### src/rtl/dm_mem_responder_pkg.sv
`default_nettype none
// ============================================================================
//  Package     : dm_pkg
//  Description : Types and constants shared between the DM pipeline stage
//                and the memory-side responder.
//                Holds the load/store opcode encodings, the opcode width,
//                the wait-counter width and the responder state type.
//  Revision    : 1.0 - initial release
// ============================================================================
package dm_pkg;

    localparam int OPC_W = 4;
    localparam int CNT_W = 4;

    localparam logic [OPC_W-1:0] OPC_LOAD  = 4'b1101;
    localparam logic [OPC_W-1:0] OPC_STORE = 4'b1110;

    typedef enum logic [1:0] {
        IDLE   = 2'd0,
        WAIT   = 2'd1,
        ACCESS = 2'd2,
        RESP   = 2'd3
    } dm_rsp_state_t;

    // True for the two opcodes that touch the data RAM.
    function automatic logic is_mem_op(input logic [OPC_W-1:0] opc);
        return (opc == OPC_LOAD) || (opc == OPC_STORE);
    endfunction

endpackage
`default_nettype wire

### src/rtl/dm_mem_responder_ram.sv
`default_nettype none
// ============================================================================
//  Module      : dm_ram_sp
//  Description : Single-port data RAM, 2**ADDR_W words of DATA_W bits.
//                Synchronous write, synchronous read; contents are not reset.
//  Ports       : clk   - clock, rising edge
//                en    - access enable
//                we    - write enable (qualified by en)
//                addr  - word address
//                wdata - write data
//                rdata - read data, updated the edge after a read access
//                        and held until the next read
//  Revision    : 1.0 - initial release
// ============================================================================
module dm_ram_sp #(
    parameter int ADDR_W = 8,
    parameter int DATA_W = 8
) (
    input  logic              clk,
    input  logic              en,
    input  logic              we,
    input  logic [ADDR_W-1:0] addr,
    input  logic [DATA_W-1:0] wdata,
    output logic [DATA_W-1:0] rdata
);

    localparam int DEPTH = 2 ** ADDR_W;

    logic [DATA_W-1:0] mem [DEPTH];

    always_ff @(posedge clk) begin
        if (en) begin
            if (we) begin
                mem[addr] <= wdata;
            end else begin
                rdata <= mem[addr];
            end
        end
    end

endmodule
`default_nettype wire

### src/rtl/dm_mem_responder.sv
`default_nettype none
// ============================================================================
//  Module      : dm_mem_responder
//  Description : Memory-side end of the DM stage interface. Accepts one
//                load/store/no-op request at a time, waits WAIT_CYCLES,
//                performs the RAM access and returns a response over a
//                valid/ready handshake.
//  Ports       : clk, rst_n               - clock / async active-low reset
//                req_valid/req_ready      - request handshake
//                req_opcode/addr/wdata    - request payload
//                rsp_valid/rsp_ready      - response handshake
//                rsp_rdata                - load data (0 for store / no-op)
//                rsp_is_load, rsp_noop    - response kind
//                busy                     - high whenever not IDLE
//  Revision    : 1.0 - initial release
// ============================================================================
module dm_mem_responder
    import dm_pkg::*;
#(
    parameter int ADDR_W      = 8,
    parameter int DATA_W      = 8,
    parameter int WAIT_CYCLES = 2
) (
    input  logic              clk,
    input  logic              rst_n,
    input  logic              req_valid,
    output logic              req_ready,
    input  logic [OPC_W-1:0]  req_opcode,
    input  logic [ADDR_W-1:0] req_addr,
    input  logic [DATA_W-1:0] req_wdata,
    output logic              rsp_valid,
    input  logic              rsp_ready,
    output logic [DATA_W-1:0] rsp_rdata,
    output logic              rsp_is_load,
    output logic              rsp_noop,
    output logic              busy
);

    // The wait counter is 4 bits wide, so larger values cannot be honoured.
    if (WAIT_CYCLES < 0 || WAIT_CYCLES > 15) begin : g_wait_range_check
        $error("dm_mem_responder: WAIT_CYCLES must be in 0..15");
    end

    localparam logic [CNT_W-1:0] WAIT_INIT = CNT_W'(WAIT_CYCLES);

    dm_rsp_state_t     state, state_nxt;
    logic [CNT_W-1:0]  cnt, cnt_nxt;
    logic              rsp_valid_nxt, rsp_is_load_nxt, rsp_noop_nxt;
    logic              accept;

    logic [OPC_W-1:0]  opc_q;
    logic [ADDR_W-1:0] addr_q;
    logic [DATA_W-1:0] wdata_q;

    logic              ram_en, ram_we;
    logic [DATA_W-1:0] ram_rdata;

    // ------------------------------------------------------------------
    // State, counter, response flags and request latch
    // ------------------------------------------------------------------
    always_ff @(posedge clk or negedge rst_n) begin
        if (!rst_n) begin
            state       <= IDLE;
            cnt         <= '0;
            rsp_valid   <= 1'b0;
            rsp_is_load <= 1'b0;
            rsp_noop    <= 1'b0;
            opc_q       <= '0;
            addr_q      <= '0;
            wdata_q     <= '0;
        end else begin
            state       <= state_nxt;
            cnt         <= cnt_nxt;
            rsp_valid   <= rsp_valid_nxt;
            rsp_is_load <= rsp_is_load_nxt;
            rsp_noop    <= rsp_noop_nxt;
            if (accept) begin
                opc_q   <= req_opcode;
                addr_q  <= req_addr;
                wdata_q <= req_wdata;
            end
        end
    end

    // ------------------------------------------------------------------
    // Next-state and control
    // ------------------------------------------------------------------
    always_comb begin
        state_nxt       = state;
        cnt_nxt         = cnt;
        rsp_valid_nxt   = rsp_valid;
        rsp_is_load_nxt = rsp_is_load;
        rsp_noop_nxt    = rsp_noop;
        accept          = 1'b0;
        ram_en          = 1'b0;
        ram_we          = 1'b0;

        case (state)
            IDLE: begin
                if (req_valid) begin
                    accept = 1'b1;
                    if (is_mem_op(req_opcode)) begin
                        if (WAIT_CYCLES == 0) begin
                            state_nxt = ACCESS;
                        end else begin
                            state_nxt = WAIT;
                            cnt_nxt   = WAIT_INIT;
                        end
                    end else begin
                        // Non-memory opcode: answer immediately, RAM untouched.
                        state_nxt     = RESP;
                        rsp_valid_nxt = 1'b1;
                        rsp_noop_nxt  = 1'b1;
                    end
                end
            end

            WAIT: begin
                cnt_nxt = cnt - 1'b1;
                // The <= guard also rescues a counter that is somehow at 0.
                if (cnt <= 1) begin
                    state_nxt = ACCESS;
                end
            end

            ACCESS: begin
                // The store lands here, before its response is issued, which
                // is what makes a following load to the same address see it.
                ram_en          = 1'b1;
                ram_we          = (opc_q == OPC_STORE);
                state_nxt       = RESP;
                rsp_valid_nxt   = 1'b1;
                rsp_is_load_nxt = (opc_q == OPC_LOAD);
            end

            RESP: begin
                if (rsp_ready) begin
                    state_nxt       = IDLE;
                    rsp_valid_nxt   = 1'b0;
                    rsp_is_load_nxt = 1'b0;
                    rsp_noop_nxt    = 1'b0;
                end
            end

            default: begin
                state_nxt = IDLE;
            end
        endcase
    end

    dm_ram_sp #(
        .ADDR_W (ADDR_W),
        .DATA_W (DATA_W)
    ) u_ram (
        .clk   (clk),
        .en    (ram_en),
        .we    (ram_we),
        .addr  (addr_q),
        .wdata (wdata_q),
        .rdata (ram_rdata)
    );

    // The RAM output register holds the load data through RESP because the
    // RAM is not enabled again until the next request reaches ACCESS.
    assign rsp_rdata = rsp_is_load ? ram_rdata : '0;
    assign req_ready = (state == IDLE);
    assign busy      = (state != IDLE);

endmodule
`default_nettype wire

### config.mk
export PLATFORM = asap7
export DESIGN_NAME = dm_mem_responder
export DESIGN_NICKNAME = d
export VERILOG_FILES = /design/src/rtl/dm_mem_responder_pkg.sv /design/src/rtl/dm_mem_responder_ram.sv /design/src/rtl/dm_mem_responder.sv
export SDC_FILE = /design/constraint.sdc
export NUM_CORES = 2
export LEC_CHECK = 0
export CORE_MARGIN = 0.75
export CORE_UTILIZATION = 45
export CORNER = BC
export CTS_BUF_LIST = BUFx2_ASAP7_75t_R BUFx4_ASAP7_75t_R BUFx8_ASAP7_75t_R
export CTS_CLUSTER_DIAMETER = 8
export CTS_CLUSTER_SIZE = 20
export DETAILED_ROUTE_END_ITERATION = 6
export DONT_BUFFER_PORTS = 1
export GPL_TIMING_DRIVEN = 0
export SYNTH_ARGS = -nofsm -noshare
export SYNTH_HDL_FRONTEND = slang
export SYNTH_SLANG_ARGS = --single-unit
### constraint.sdc
# times in ps, capacitances in fF
create_clock -name clk -period 315 [get_ports clk]
set_input_delay 47.25 -clock clk [delete_from_list [all_inputs] [get_ports clk]]
set_output_delay 47.25 -clock clk [all_outputs]
set_load 1 [all_outputs]
==> impl_metrics.tcl <==
set metrics [dict create \
    status "finished with violations" \
    violations "negative setup slack" \
    cts.sinks 2085 \
    fin_util 0.480 \
    vias 131512 \
    synth_fa_ha_area_frac 0 \
    r2r-start "addr_q[2]" \
    yosys_warnings 1 \
    critical_path.cell_chain "INVx2, NAND2x2, BUFx2, BUFx2, OA33x2, AO21x1, AND4x2, AOI22x1, AOI22x1" \
    drv_slew 0 \
    initial_core_util 0.451 \
    layout-drive-gt1-share 0.261 \
    min_period_ps 337 \
    fin_ws_ps -21.8 \
    dr.pass1.iters 5 \
    nets 11701 \
    seq_area_frac_synth 0.417 \
    dr.first_iter.drc_count 4152 \
    die_width_um 58.5 \
    diodes 0 \
    wl_mm 70.2 \
    synth_top_cell_area_share 0.410 \
    h-tree-depth 4 \
    yosys.area_share.simple 0.214 \
    rsz0062_at_grt "yes" \
    ios 37 \
    critPathKind "reg2reg" \
    synthTopCellsByCount "AND3x1, AOI21x1, DFFHQNx1" \
    viasPerCell 10.6 \
    endpoint_kind "register" \
    clockBufferDepth 4 \
    yosysMostFrequentCell "AND3x1" \
    grt_pass1_wl_mm 88.2 \
    cts_tree "done" \
    vdd_drop_max_v 0.0156 \
    yosysUniqueCellTypes 34 \
    combPwrFrac 0.535 \
    async_flop_share 0.0139 \
    critPathMaxStageDelay_ps 51 \
    seqPwrFrac 0.283 \
    syn_area_um2 1460 \
    cts_buffers 154 \
    power.net_switching_uw 17700 \
    finalSetupTns_ps -3602 \
    dp_hpwl_mm 51.3 \
    route.detailed.drc 0 \
    power.share.clock 0.182 \
    p_leak_uw 1.08 \
    swShare 0.483 \
    synth_compound_area_frac 0.279 \
    grt_overflow 0 \
    wl_per_cell_um 5.65 \
    cp-start-kind "register" \
    dieArea_um2 3430 \
    yosys.area.top_type "DFFHQNx1" \
    cts.clk_slew.worst_paths_ps 17 \
    syn_area_per_cell_um2 0.130 \
    internal-power_uw 19000 \
    synth-main-ff-cell "DFFHQNx1" \
    syn_inst 11286 \
    worst_slew_pin_slew_ps 182 \
    wl_m2_mm 19.6 \
    grt.total_usage 0.234 \
    p_per_area_nw_per_um2 23500 \
    grt_start_max_net_pins 30 \
    dr_wl_m3_mm 29.8 \
    r2r_cells 9 \
    ys_ff_latch 2085 \
    slew_headroom 0.433 \
    die_y_um 58.5 \
    worstPathArrival_ps 427 \
    path_max_fanout 10 \
    hold_viol 0 \
    worstReg2RegEnd "u_ram.rdata[2]" \
    clk_latency_ps 106 \
    numPortBuffers 0 \
    wl_m4_mm 14.8 \
    synthXorXnorAreaFrac 0.000110 \
    synthTopCellsByArea "DFFHQNx1, AOI21x1, AND3x1" \
    cp_slowest_cell "BUFx2" \
    ant_nets 0 \
    setup_viol 675 \
    hold_class "in2async" \
    finalCritPeriodShare 1.07 \
    cts_root_buf "BUFx8" \
    maxCapViolations 0 \
    place_ws_ps -53.2 \
    clock_skew_ps 10.9 \
    rows 211 \
    required_ps 406 \
    synth_comb_area_leader "compound AO/OA/AOI/OAI gates" \
    area_delta_synth_final_pct 6.61 \
    max_freq_mhz 2970 \
    core_region_area_um2 3250 \
    grt_pass1_vias 101764 \
    r2r_slack_ps -22 \
    routabilityCongestion 0.717 \
]
## power by group through the flow
| stage | Combinational, uW | Clock [uW] | Sequential, uW |
|---|---|---|---|
| floorplan | 11100 | 0 | 10700 |
| global placement | 17600 | 0 | 10800 |
| detailed placement | 17600 | 0 | 10800 |
| CTS | 18200 | 6510 | 10400 |
| global route | 19000 | 6800 | 10400 |
| finish | 19600 | 6660 | 10400 |
## metrics by stage
step	instances	hold WS [ps]	instance area [um2]	power, uW
global placement	11949	31.0	1480	28400
finish	12425	19.9	1560	36700
floorplan	11314	30.3	1470	21800
CTS	12394	1.20	1550	35100
global route	12425	13.5	1560	36100
detailed placement	11949	30.8	1480	28400
## cell usage in the layout (no fill, tap or decap), types with 172 or more instances in the layout
| cell type | instances |
|---|---|
| AND3x1 | 2094 |
| AOI21x1 | 2059 |
| BUFx2 | 946 |
| BUFx3 | 263 |
| BUFx8 | 172 |
| DFFHQNx1 | 2056 |
| INVx1 | 1005 |
| NAND2x1 | 1132 |
| OA211x2 | 989 |
| OA33x2 | 220 |
## state kept, by name (all words and copies together) (netlist names)
name,flops
u_ram.rdata,8
rsp_noop,1
wdata_q,8
rsp_is_load,1
cnt,4
rsp_valid,1
opc_q,4
u_ram.mem,2048
addr_q,8
state,2
## metal layers
layer,up-vias,share of wire,GRT usage
M1,39995,-,-
M2,71816,0.28,0.463
M3,16177,0.42,0.426
M4,3144,0.21,0.167
M5,363,0.078,0.108
M6,17,0.0051,0.00182
M7,-,0.00036,0
## kinds of logic after synthesis
kind of cell	Yosys count
XOR/XNOR	1
AO/OA/AOI/OAI	3476
flip-flops	2085
buffers and inverters	2160
other	1
AND/OR/NAND/NOR	3563
## worst max-delay path by stage
stage	end	start	cells past startpoint
3_5_place_dp	u_ram.mem[189][0]	addr_q[0]	10
3_3_place_gp	u_ram.mem[189][1]	addr_q[0]	10
2_1_floorplan	u_ram.rdata[6]	addr_q[1]	11
6_report	u_ram.rdata[2]	addr_q[2]	9
4_1_cts	u_ram.mem[10][1]	addr_q[1]	9
5_1_grt	u_ram.mem[178][3]	state[1]	9
## what timing repair did
action,in CTS,in global routing
gates cloned,0,1
hold endpoints to repair,58,0
hold buffers,156,0
endpoints found under the setup margin,1668,814
setup buffers,22,33
gates resized for setup,324,194
pin swaps,22,37
## cell type report
class	count	area, um2
fillers	16641	1690
multi-input cells	7040	730
flip-flops and latches	2085	611
plain buffers	1145	94.9
inverters	1010	44.3
clock buffers	183	30.9
repair buffers	212	18.5
well taps	635	18.5
clock inverters	86	11.5
tie cells	29	1.27
## critical path, delay by kind of cell (launching register included)
kind	cells	cell delay, ps
buffers and inverters	3	109
flip-flops	1	50
AO/OA/AOI/OAI	4	83
AND/OR/NAND/NOR	2	61
Note: power is estimated with default switching activity, not from simulation.
